## config.mk

```make
export PLATFORM = asap7
export DESIGN_NAME = id_ex_hazard_ctrl
export DESIGN_NICKNAME = d
export VERILOG_FILES = /design/src/rtl/id_ex_hazard_ctrl.sv
export SDC_FILE = /design/constraint.sdc
export NUM_CORES = 1
export LEC_CHECK = 0
export ABC_AREA = 1
export BUFFER_PORTS_ARGS = -buffer_cell BUFx4_ASAP7_75t_R
export CAP_MARGIN = 20
export CORE_MARGIN = 1.2
export CORE_UTILIZATION = 40
export CORNER = BC
export CTS_CLUSTER_SIZE = 12
export DETAILED_ROUTE_END_ITERATION = 6
export PLACE_DENSITY = 0.73
export SYNTH_ARGS = -nofsm -noshare
export SYNTH_HDL_FRONTEND = slang
export SYNTH_SLANG_ARGS = --single-unit
```

## constraint.sdc

```tcl
# times in ps, capacitances in fF
create_clock -name clk -period 210 [get_ports clk]
set_input_delay 0 -clock clk [delete_from_list [all_inputs] [get_ports clk]]
set_output_delay 0 -clock clk [all_outputs]
set_load 10 [all_outputs]
```

## src/rtl/id_ex_hazard_ctrl.sv

```systemverilog
// rtl/id_ex_hazard_ctrl.sv - ID/EX hazard control: forwarding, load-use/divide stalls, redirect flushes
module id_ex_hazard_ctrl #(
  parameter int XLEN        = 64,
  parameter int DIV_TIMEOUT = 80
) (
  input  logic            clk,
  input  logic            reset,
  input  logic [4:0]      id_rs1,
  input  logic [4:0]      id_rs2,
  input  logic            id_use_rs1,
  input  logic            id_use_rs2,
  input  logic            id_is_store,
  input  logic [4:0]      ex_wR,
  input  logic            ex_rf_we,
  input  logic            ex_is_load,
  input  logic [XLEN-1:0] ex_result,
  input  logic [4:0]      mem_wR,
  input  logic            mem_rf_we,
  input  logic [XLEN-1:0] mem_wdata,
  input  logic [4:0]      wb_wR,
  input  logic            wb_rf_we,
  input  logic [XLEN-1:0] wb_wdata,
  input  logic            ex_div_start,
  input  logic            div_done,
  input  logic            ex_redirect,
  output logic            forward_A_sig,
  output logic            forward_B_sig,
  output logic [XLEN-1:0] forward_A,
  output logic [XLEN-1:0] forward_B,
  output logic            stall_pc,
  output logic            stall_if_id,
  output logic            hold_id_ex,
  output logic            flush_if_id,
  output logic            flush,
  output logic            div_err,
  output logic [31:0]     stall_cnt
);

  localparam int CW = $clog2(DIV_TIMEOUT + 1);

  typedef enum logic [1:0] {S_IDLE, S_LOAD_STALL, S_DIV_BUSY} state_t;

  state_t         r_state;
  logic [CW-1:0]  r_div_cnt;
  logic           r_div_err;
  logic [31:0]    r_stall_cnt;

  logic w_a_ok, w_b_ok;
  logic w_a_ex, w_a_mem, w_a_wb;
  logic w_b_ex, w_b_mem, w_b_wb;
  logic w_load_use;
  logic w_stall, w_hold, w_flush_if_id, w_flush;
  logic w_unused;

  // Stores still get forward_B_sig; the ID/EX register does the masking.
  assign w_unused = id_is_store;

  assign w_a_ok  = id_use_rs1 && (id_rs1 != 5'd0);
  assign w_b_ok  = id_use_rs2 && (id_rs2 != 5'd0);
  assign w_a_ex  = w_a_ok && ex_rf_we && !ex_is_load && (ex_wR == id_rs1);
  assign w_a_mem = w_a_ok && mem_rf_we && (mem_wR == id_rs1);
  assign w_a_wb  = w_a_ok && wb_rf_we && (wb_wR == id_rs1);
  assign w_b_ex  = w_b_ok && ex_rf_we && !ex_is_load && (ex_wR == id_rs2);
  assign w_b_mem = w_b_ok && mem_rf_we && (mem_wR == id_rs2);
  assign w_b_wb  = w_b_ok && wb_rf_we && (wb_wR == id_rs2);

  assign w_load_use = ex_is_load && ex_rf_we && (ex_wR != 5'd0) &&
                      ((id_use_rs1 && (ex_wR == id_rs1)) ||
                       (id_use_rs2 && (ex_wR == id_rs2)));

  always_comb begin
    forward_A_sig = 1'b0;
    forward_A     = '0;
    forward_B_sig = 1'b0;
    forward_B     = '0;
    if (reset) begin
      if (w_a_ex) begin
        forward_A_sig = 1'b1;
        forward_A     = ex_result;
      end else if (w_a_mem) begin
        forward_A_sig = 1'b1;
        forward_A     = mem_wdata;
      end else if (w_a_wb) begin
        forward_A_sig = 1'b1;
        forward_A     = wb_wdata;
      end
      if (w_b_ex) begin
        forward_B_sig = 1'b1;
        forward_B     = ex_result;
      end else if (w_b_mem) begin
        forward_B_sig = 1'b1;
        forward_B     = mem_wdata;
      end else if (w_b_wb) begin
        forward_B_sig = 1'b1;
        forward_B     = wb_wdata;
      end
    end
  end

  // Controls act in the cycle the hazard is seen, so they decode state and inputs directly.
  always_comb begin
    w_stall       = 1'b0;
    w_hold        = 1'b0;
    w_flush_if_id = 1'b0;
    w_flush       = 1'b0;
    if (reset) begin
      case (r_state)
        S_IDLE: begin
          if (!ex_div_start) begin
            if (ex_redirect) begin
              w_flush_if_id = 1'b1;
              w_flush       = 1'b1;
            end else if (w_load_use) begin
              w_stall = 1'b1;
              w_flush = 1'b1;
            end
          end
        end
        S_LOAD_STALL: begin
          if (ex_redirect) begin
            w_flush_if_id = 1'b1;
            w_flush       = 1'b1;
          end
        end
        S_DIV_BUSY: begin
          if (!div_done) begin
            w_stall = 1'b1;
            w_hold  = 1'b1;
          end
        end
        default: ;
      endcase
    end
  end

  always_ff @(posedge clk or negedge reset) begin
    if (!reset) begin
      r_state     <= S_IDLE;
      r_div_cnt   <= '0;
      r_div_err   <= 1'b0;
      r_stall_cnt <= '0;
    end else begin
      if (w_stall) r_stall_cnt <= r_stall_cnt + 32'd1;
      case (r_state)
        S_IDLE: begin
          if (ex_div_start) begin
            r_state   <= S_DIV_BUSY;
            r_div_cnt <= '0;
          end else if (!ex_redirect && w_load_use) begin
            r_state <= S_LOAD_STALL;
          end
        end
        S_LOAD_STALL: r_state <= S_IDLE;
        S_DIV_BUSY: begin
          if (div_done) begin
            r_state   <= S_IDLE;
            r_div_cnt <= '0;
          end else if (r_div_cnt == CW'(DIV_TIMEOUT - 1)) begin
            r_state   <= S_IDLE;
            r_div_cnt <= '0;
            r_div_err <= 1'b1;
          end else begin
            r_div_cnt <= r_div_cnt + 1'b1;
          end
        end
        default: r_state <= S_IDLE;
      endcase
    end
  end

  assign stall_pc    = w_stall;
  assign stall_if_id = w_stall;
  assign hold_id_ex  = w_hold;
  assign flush_if_id = w_flush_if_id;
  assign flush       = w_flush;
  assign div_err     = r_div_err;
  assign stall_cnt   = r_stall_cnt;

endmodule

```

==> metrics, run 1 <==
status=finished with violations; failing checks=setup timing; Final Max Slew Viols=0; synth warn=1; crit path max fanout=4; max-cap viol count=0; Routed WL=4307 um; full die area=380.3 um2; CP max stage cell=DFFASRHQNx1; CP Buf/Inv Count=1; Min-Delay Path Class=input pin to register; Max VDD drop=4.405 mV; grt ovf=0; port bufs=395; CTS buffer count=5; Util after Layout=60.74%; RSZ-0062 raised after global routing=yes; Yosys top cell by area=AOI21x1; RR Endpoint=stall_cnt[26]; CP peak stage delay=46 ps; final setup skew=3.466 ps; share of cells above drive strength 1=43.72%; area grow syn2layout=47.81%; CP top delay family=simple AND/OR/NAND/NOR gates; CP Launch Type=register; Slew HR=67.97%; M4 routed WL=576 um; Final nets=1,678; IO Count=397; Seq/Total Area, Yosys=13.61%; pre-CTS setup slack=-16.99 ps; Final Hold Fails=0; worst path required time=241 ps; final period utilization=106.8%; top-area cell type share of the netlist area=28.41%; hold path endpoint=r_state[1]; Max Fclk=4461 MHz; largest net degree at the start of global routing=40; Worst Path Arrival=255 ps; M2 WL=1480 um; most frequent cell after synthesis=AOI21x1; number of library cell types mapped by synthesis=32; syn avg cell area=0.1221 um2; Core Rows=62; uppermost layer routed=M5; area of the mapped netlist=117.0 um2; first-pass GRT wire length=6378 um; first-pass iteration count of the detailed router=2; First DRT Iteration DRCs=156; Root Driver=BUFx4; M3 wire len=1992 um; vias=11,772; gp weighted congestion=0.6009; H-tree levels=2; Setup crit end kind=register; Initial Util=41.09%; Pwr per Cell Area=6996 nW/um2; top cells by area, synth=AOI21x1 (28%), OAI21x1 (15%), DFFASRHQNx1 (14%); WL/cell=2.736 um; ys flop type=DFFASRHQNx1; Crit Path Class=register to register; CTS tree=built; Die Span Y=19.50 um; cells after synthesis=958; CTS sink cnt=42; final setup vio count=17; Via density=7.479; crit-path cells=NOR2x1 > NAND2x1 > NOR2x2 > NAND2x1 > NOR2x1 > NAND2x2 > NOR2x2 > BUFx6f > NAND3x1 > AOI21x1 > XOR2x2; setup slack after layout=-14.18 ps; reg-to-reg startpoint=stall_cnt[5]; flops & latches, synth=42; Die X=19.50 um; post-route ant nets=0; number of diodes=0; hpwl dp=3626 um; critical hold path startpoint=ex_div_start; Synth top cells by count=AOI21x1 (285), OAI21x1 (146), NAND2x1 (91), NAND3x1 (79), BUFx2 (65); via count of the first global-routing pass=10,578; final period demand of the worst path=224.2 ps; Clock Path Buffers=2; Total Routing Usage GR=13.21%; Pleak=127.5 nW; clock latency on the worst-skew pair=44 ps; Reg2Reg Setup Slack=-14 ps; final routed DRC violation total=0; R2R cell count=11; hold path cells=4; worst hold slack=1.833 ps; Core Region=284.7 um2; CTS clock-pin slew for the worst setup and hold paths=20 ps; async set or reset register ratio after synthesis=100.0%; Worst Tran Pin Value=102.5 ps
-- layer usage --
metal,GRT usage [%],vias to the layer above
M1,-,4247
M2,28.83,6312
M3,25.93,994
M4,5.530,219
M5,4.229,0
M6,0,0
M7,0,-
-- worst max-delay path by stage --
| stage | from | end | slack [ps] | cells past startpoint |
|---|---|---|---|---|
| after floorplan | stall_cnt[2] | stall_cnt[18] | -21 | 10 |
| after global placement | stall_cnt[4] | stall_cnt[23] | -15 | 11 |
| after detailed placement | stall_cnt[4] | stall_cnt[23] | -17 | 11 |
| after CTS | stall_cnt[4] | stall_cnt[22] | -13 | 10 |
| after global routing | stall_cnt[5] | stall_cnt[26] | -23 | 11 |
| final | stall_cnt[5] | stall_cnt[26] | -14 | 11 |
-- registers in the layout, summed over array words and instances, names as in the netlist --
register	count
div_err	1
r_div_cnt	7
r_state	2
stall_cnt	32
-- repair_timing --
action,CTS,global route
pin swaps,6,12
resized for setup,3,14
endpoints found under the setup margin,21,71
endpoints found under the hold margin,43,0
gates cloned,0,0
setup buffers,3,18
hold buffers,6,0
-- per-stage QoR --
stage / std cells / total power [mW] / cell area [um2] / TNS [ps]
final: 1574 / 1.210 / 172.9 / -190.8
after global routing: 1574 / 1.245 / 172.9 / -342.4
after global placement: 1539 / 0.9676 / 168.6 / -129.9
after CTS: 1556 / 1.200 / 170.6 / -169.1
after floorplan: 999 / 0.6451 / 118.9 / -187.1
after detailed placement: 1539 / 0.9714 / 168.6 / -151.1
-- layout by cell type, fill, tap and decap left out, types with 2 or more instances in the layout --
cell type and count:
NAND3x1 78, AND2x2 12, AND4x1 3, BUFx6f 46
XNOR2x1 4, NAND3x2 3, OAI21x1 146, AND3x4 2
AND2x4 2, INVx3 5, BUFx3 76, NOR3x1 7
NAND2x1 89, DFFASRHQNx1 42, AND3x1 18, BUFx4 397
BUFx2 6, XNOR2x2 17, OR4x1 3, NOR2x2 5
BUFx12 2, NOR2x1 33, INVx2 5, TIEHIx1 42
OA21x2 4, AOI21x1 285, AO32x1 6, AND4x2 2
INVx1 56, XOR2x2 37, NAND2x2 5
-- power by group --
group	switching, mW	leakage, nW	internal (mW)	total [mW]
registers	0.0205	4.40	0.225	0.246
logic	0.399	122	0.337	0.736
clock network	0.104	0.886	0.124	0.228
-- cell type report --
cell class	instances	area, um2
clock buffer	7	0.9769
clock inverter	1	0.07290
fill	1505	111.8
inverter	65	3.033
multi-input combinational	769	92.76
sequential	42	15.92
tap	124	3.616
tie	42	1.837
timing repair buffer	524	54.73
-- kinds of logic (layout without fill, tap and decap cells) --
family	count (synthesis)	count (layout)	share of synthesized area (%)
AO/OA/AOI/OAI	442	442	43.99
other	1	42	0.03738
buffers and inverters	146	597	7.788
flip-flops	42	42	13.61
XOR/XNOR	58	58	8.000
AND/OR/NAND/NOR	269	269	26.58
-- worst register-to-register path, stage by stage (launching register included) --
cell and delay [ps]:
DFFASRHQNx1 46, NOR2x1 15, NAND2x1 19, NOR2x2 11
NAND2x1 10, NOR2x1 15, NAND2x2 16, NOR2x2 16
BUFx6f 18, NAND3x1 12, AOI21x1 9, XOR2x2 25
No activity file was read; power rests on OpenSTA's default activity.
==> run 2, diff against run 1 <==
--- a/config.mk
+++ b/config.mk
@@ -7,5 +7,4 @@
 export LEC_CHECK = 0
 export ABC_AREA = 1
-export BUFFER_PORTS_ARGS = -buffer_cell BUFx4_ASAP7_75t_R
 export CAP_MARGIN = 20
 export CORE_MARGIN = 1.2
@@ -14,6 +13,8 @@
 export CTS_CLUSTER_SIZE = 12
 export DETAILED_ROUTE_END_ITERATION = 6
-export PLACE_DENSITY = 0.73
+export DONT_BUFFER_PORTS = 1
+export PLACE_DENSITY = 0.6
 export SYNTH_ARGS = -nofsm -noshare
 export SYNTH_HDL_FRONTEND = slang
 export SYNTH_SLANG_ARGS = --single-unit
+export TNS_END_PERCENT = 30
==> constraint.sdc (replaced) <==
# times in ps, capacitances in fF
create_clock -name clk -period 210 [get_ports clk]
set_input_delay 0 -clock clk [delete_from_list [all_inputs] [get_ports clk]]
set_output_delay 0 -clock clk [all_outputs]
set_load 1 [all_outputs]
==> metrics, run 2 (same netlist as run 1, synthesis figures left out) <==
Root Driver=BUFx4 (unchanged); Crit Path Class=register to register (unchanged); via count of the first global-routing pass=8,639 (was 10,578); Worst Setup SP=stall_cnt[5] (unchanged); final period utilization=107.2% (was 106.8%); First DRT Iteration DRCs=170 (was 156); setup slack after layout=-15.18 ps (was -14.18 ps); IO Count=397 (unchanged); Final nets=1,246 (was 1,678); CTS clock-pin slew for the worst setup and hold paths=19 ps (was 20 ps); Final Max Slew Viols=0 (unchanged); M3 wire len=1627 um (was 1992 um); worst path required time=240 ps (was 241 ps); hpwl dp=3004 um (was 3626 um); Worst Tran Pin Value=203.4 ps (was 102.5 ps); RR Endpoint=stall_cnt[15] (was stall_cnt[26]); Min-Delay Path Class=input pin to register (unchanged); number of diodes=0 (unchanged); status=finished with violations (unchanged); R2R cell count=11 (unchanged); combinational power share=48.2% (was 60.8%); Die Span Y=19.50 um (unchanged); vias=9,690 (was 11,772); Pleak=83.24 nW (was 127.5 nW); Max Fclk=4441 MHz (was 4461 MHz); M4 routed WL=625 um (was 576 um); CP Launch Type=register (unchanged); Reg2Reg Setup Slack=-15 ps (was -14 ps); internal power=0.4763 mW (was 0.6861 mW); port bufs=0 (was 395); register area=15.92 um2 (unchanged); first-pass GRT wire length=5454 um (was 6378 um); Max VDD drop=3.332 mV (was 4.405 mV); leading cell type in the layout, fill and taps excluded=AOI21x1 (was BUFx4); Slew HR=36.45% (was 67.97%); # fillers=1,489 (was 1,505); max-cap viol count=0 (unchanged); grt ovf=0 (unchanged); gp weighted congestion=0.6272 (was 0.6009); RSZ-0062 raised after global routing=yes (unchanged); WL/cell=3.294 um (was 2.736 um); post-route ant nets=0 (unchanged); reg-to-reg startpoint=stall_cnt[5] (unchanged); Initial Util=41.09% (unchanged); Pwr per Cell Area=6264 nW/um2 (was 6996 nW/um2); final period demand of the worst path=225.2 ps (was 224.2 ps); Total Routing Usage GR=11.34% (was 13.21%); Clock Path Buffers=2 (unchanged); Routed WL=3758 um (was 4307 um); failing checks=setup timing (unchanged); Worst Path Arrival=255 ps (about the same); Sw Share=40.30% (was 43.28%); Setup crit end kind=register (unchanged); CTS tree=built (unchanged); CTS buffer count=5 (unchanged); Largest register FFs=32 (unchanged); worst hold slack=3.546 ps (was 1.833 ps); share of cells above drive strength 1=19.47% (was 43.72%); M2 WL=1216 um (was 1480 um); H-tree levels=2 (unchanged); full die area=380.3 um2 (unchanged); Final Hold Fails=0 (unchanged); power share of the clock group=21.0% (was 18.8%); CTS sink cnt=42 (unchanged); Core Rows=62 (unchanged); crit path max fanout=5 (was 4); final routed DRC violation total=0 (unchanged); Die X=19.50 um (unchanged); Sequential Power Share=30.8% (was 20.3%); Via density=8.493 (was 7.479); area grow syn2layout=8.860% (was 47.81%); multi-input logic area=92.58 um2 (was 92.76 um2); final setup skew=2.567 ps (was 3.466 ps); Core Region=284.7 um2 (unchanged); Util after Layout=44.73% (was 60.74%); crit path to=stall_cnt[15] (was stall_cnt[26]); clock latency on the worst-skew pair=43 ps (was 44 ps); largest net degree at the start of global routing=135 (was 40); final setup vio count=19 (was 17); first-pass iteration count of the detailed router=4 (was 2); Switch Pwr=0.3215 mW (was 0.5237 mW); most frequent cells in the layout=AOI21x1 (285), OAI21x1 (146), NAND2x1 (89) (was BUFx4 (397), AOI21x1 (285), OAI21x1 (146))
==> run 2: changes by cell type in the layout (fill, tap and decap cells not counted), moves of 2 or more <==
cell	previous run	this run
BUFx6f	46	19
INVx3	5	1
BUFx4	397	5
BUFx12	2	0
BUFx2	6	14
BUFx3	76	58
INVx1	56	58
BUFx16f	0	2
==> run 2: stage by stage <==
stage / setup TNS, ps / total power [mW] / setup WS [ps] / cell area (um2) / std cells
after floorplan: -80.51 / 0.5585 / -13.38 / 118.9 / 999
after global placement: -101.2 / 0.5931 / -12.25 / 123.4 / 1109
after detailed placement: -134.5 / 0.5949 / -14.33 / 123.4 / 1109
after CTS: -155.7 / 0.7803 / -12.10 / 125.5 / 1131
after global routing: -300.4 / 0.8248 / -20.81 / 127.4 / 1141
final: -198.2 / 0.7979 / -15.18 / 127.4 / 1141
==> run 2: routing by layer <==
metal,part of all wire (%),vias up,GRT usage [%]
M6,0,0,0
M2,32,5196,23.43
M1,-,3384,-
M5,7.7,6,4.557
M4,17,243,7.620
M3,43,861,20.48
M7,0,-,0
==> run 2: area by class of cell <==
type                            count  share of cell area (%)
Clock buffer                        7                  0.5151
Inverter                           65                   2.324
Multi-Input combinational cell    769                   72.69
Sequential cell                    42                   12.50
Tap cell                          124                   2.839
Tie cell                           42                   1.442
Timing Repair Buffer               92                   7.692
==> run 2: critical path: stages, from the launching register on <==
cell	delay, ps
DFFASRHQNx1	46
NOR2x1	15
NAND2x1	18
NOR2x2	11
NAND2x1	10
NOR2x1	14
NAND2x2	17
BUFx6f	16
NOR2x2	12
NAND3x1	14
AOI21x1	11
XOR2x2	26
==> run 2: timing repair <==
| action | 4_1_cts | 5_1_grt |
|---|---|---|
| cloned | 0 | 2 |
| setup endpoints to repair | 17 | 36 |
| endpoints found under the hold margin | 57 | 8 |
| pin swaps | 6 | 3 |
| hold buffers | 11 | 1 |
| setup buffers | 4 | 6 |
| gates resized for setup | 3 | 2 |
==> run 2: how the worst min path moves through the flow <==
stage | start | to | cells past startpoint
after detailed placement | reset | stall_cnt[31] | 0
after global routing | div_done | div_err | 5
after CTS | div_done | div_err | 5
final | div_done | div_err | 5
after floorplan | reset | div_err | 0
after global placement | reset | stall_cnt[29] | 0
==> run 2: power by group through the flow <==
stage	clock, mW	combinational, mW	sequential, mW
after CTS	0.168	0.366	0.246
after global placement	0	0.342	0.251
final	0.168	0.385	0.245
after floorplan	0	0.309	0.250
after global routing	0.177	0.401	0.247
after detailed placement	0	0.343	0.251
==> run 3, diff against run 2 <==
CORE_UTILIZATION = 32   (was 40)
PLACE_DENSITY = 0.51   (was 0.6)
==> metrics, run 3 (same netlist as run 1, synthesis figures left out) <==
status=finished with violations (unchanged); failing checks=setup timing (unchanged); final setup skew=2.811 ps (was 2.567 ps); Reg2Reg Setup Slack=-13 ps (was -15 ps); Die Span Y=21.52 um (was 19.50 um); Total Routing Usage GR=9.760% (was 11.34%); Via density=8.218 (was 8.493); vias=9,541 (was 9,690); Final Max Slew Viols=0 (unchanged); via count of the first global-routing pass=8,766 (was 8,639); Largest register FFs=32 (unchanged); CTS sink cnt=42 (unchanged); GR Util M2=20.21% (was 23.43%); post-route ant nets=0 (unchanged); leading cell type in the layout, fill and taps excluded=AOI21x1 (unchanged); most frequent cells in the layout=AOI21x1 (285), OAI21x1 (146), NAND2x1 (90) (was AOI21x1 (285), OAI21x1 (146), NAND2x1 (89)); port bufs=0 (unchanged); final period utilization=106.3% (was 107.2%); RSZ-0062 raised after global routing=yes (unchanged); IO Count=397 (unchanged); Worst Path Arrival=254 ps (was 255 ps); Pwr per Cell Area=6835 nW/um2 (was 6264 nW/um2); crit path max fanout=5 (unchanged); Max VDD drop=3.394 mV (was 3.332 mV); global routing's busiest layer=M2 (unchanged); M4 routed WL=580 um (was 625 um); pre-CTS setup slack=-14.19 ps (was -14.33 ps); final routed DRC violation total=0 (unchanged); first-pass iteration count of the detailed router=4 (unchanged); largest net degree at the start of global routing=136 (was 135); CTS tree=built (unchanged); Initial Util=32.48% (was 41.09%); area grow syn2layout=9.097% (was 8.860%); Setup crit end kind=register (unchanged); fin cells=1,161 (was 1,141); hpwl dp=3177 um (was 3004 um); Min-Delay Path Class=input pin to asynchronous set/reset pin (was input pin to register); M3 wire len=1703 um (was 1627 um); Root Driver=BUFx4 (unchanged); max-cap viol count=0 (unchanged); worst path required time=241 ps (was 240 ps); grt ovf=0 (unchanged); first-pass GRT wire length=5574 um (was 5454 um); Crit Path Class=register to register (unchanged); placed cell area=124.4 um2 (was 123.4 um2); M3 usage=18.35% (was 20.48%); Slew HR=30.32% (was 36.45%); Inst Count DP=1,135 (was 1,109); Worst Tran Pin Value=223.0 ps (was 203.4 ps); R2R cell count=11 (unchanged); full die area=463.2 um2 (was 380.3 um2); Util after Layout=35.43% (was 44.73%); CTS buffer count=5 (unchanged); reg-to-reg startpoint=stall_cnt[5] (unchanged); Pleak=83.10 nW (was 83.24 nW); worst hold slack=1.186 ps (was 3.546 ps); gp weighted congestion=0.5790 (was 0.6272); clock latency on the worst-skew pair=43 ps (about the same); RR Endpoint=stall_cnt[15] (unchanged); final setup vio count=20 (was 19); M2 WL=1313 um (was 1216 um); Clock Path Buffers=2 (unchanged); Final Hold Fails=0 (unchanged); WL/cell=3.365 um (was 3.294 um); Core Region=360.3 um2 (was 284.7 um2); Die X=21.52 um (was 19.50 um); Routed WL=3907 um (was 3758 um); number of diodes=0 (unchanged); H-tree levels=2 (unchanged); CTS clock-pin slew for the worst setup and hold paths=20 ps (was 19 ps); Max Fclk=4478 MHz (was 4441 MHz); Final nets=1,249 (was 1,246); First DRT Iteration DRCs=91 (was 170); share of cells above drive strength 1=19.78% (was 19.47%); CP Launch Type=register (unchanged); setup slack after layout=-13.31 ps (was -15.18 ps); design area=127.6 um2 (was 127.4 um2); grt M4 use=5.588% (was 7.620%); final period demand of the worst path=223.3 ps (was 225.2 ps); Core Rows=70 (was 62)
==> run 3: layer usage <==
metal	share of wire [%]	up-vias
M6	0	0
M7	0	-
M5	7.9	0
M1	-	3390
M3	44	765
M4	15	243
M2	34	5143
==> run 3: what timing repair did <==
item | 4_1_cts | 5_1_grt
setup endpoints to repair | 18 | 21
setup buffers | 5 | 0
resized for setup | 3 | 0
hold buffers | 10 | 1
cloned | 0 | 0
pin swaps | 7 | 1
hold endpoints to repair | 58 | 8
==> run 3: area by class of cell <==
class,count,area [um2]
well taps,140,4.082
repair buffers,95,9.317
clock inverters,1,0.07290
multi-input cells,769,92.48
flip-flops and latches,42,15.92
inverters,65,2.960
fillers,1843,232.6
tie cells,42,1.837
clock buffers,7,0.9769
==> run 3: how the worst max path moves through the flow <==
stage / from / to / slack (ps) / depth (start not counted)
after global routing: stall_cnt[5] / stall_cnt[15] / -25 / 11
after global placement: stall_cnt[4] / stall_cnt[18] / -13 / 10
after detailed placement: stall_cnt[4] / stall_cnt[18] / -14 / 10
after CTS: stall_cnt[5] / stall_cnt[15] / -13 / 11
final: stall_cnt[5] / stall_cnt[15] / -13 / 11
after floorplan: stall_cnt[0] / stall_cnt[18] / -13 / 10
==> run 3: critical path: stages, from the launching register on <==
cell and delay (ps):
DFFASRHQNx1 46, NOR2x1 15, NAND2x1 17, NOR2x2 11
NAND2x1 10, NOR2x1 14, NAND2x2 15, BUFx3 17
NOR2x2 13, NAND3x1 14, AOI21x1 11, XOR2x2 26
==> run 3: power by group <==
group / internal (mW) / total (mW) / leakage (nW) / switching (mW)
Combinational: 0.187 / 0.401 / 77.8 / 0.214
Clock: 0.124 / 0.227 / 0.886 / 0.103
Sequential: 0.226 / 0.245 / 4.40 / 0.0194
Total: 0.536 / 0.873 / 83.1 / 0.336
==> run 3: through the flow <==
step | total power, mW | TNS [ps]
floorplan | 0.5585 | -80.51
global placement | 0.6112 | -108.4
detailed placement | 0.6133 | -131.7
CTS | 0.8530 | -154.9
global route | 0.9021 | -387.6
finish | 0.8725 | -160.8
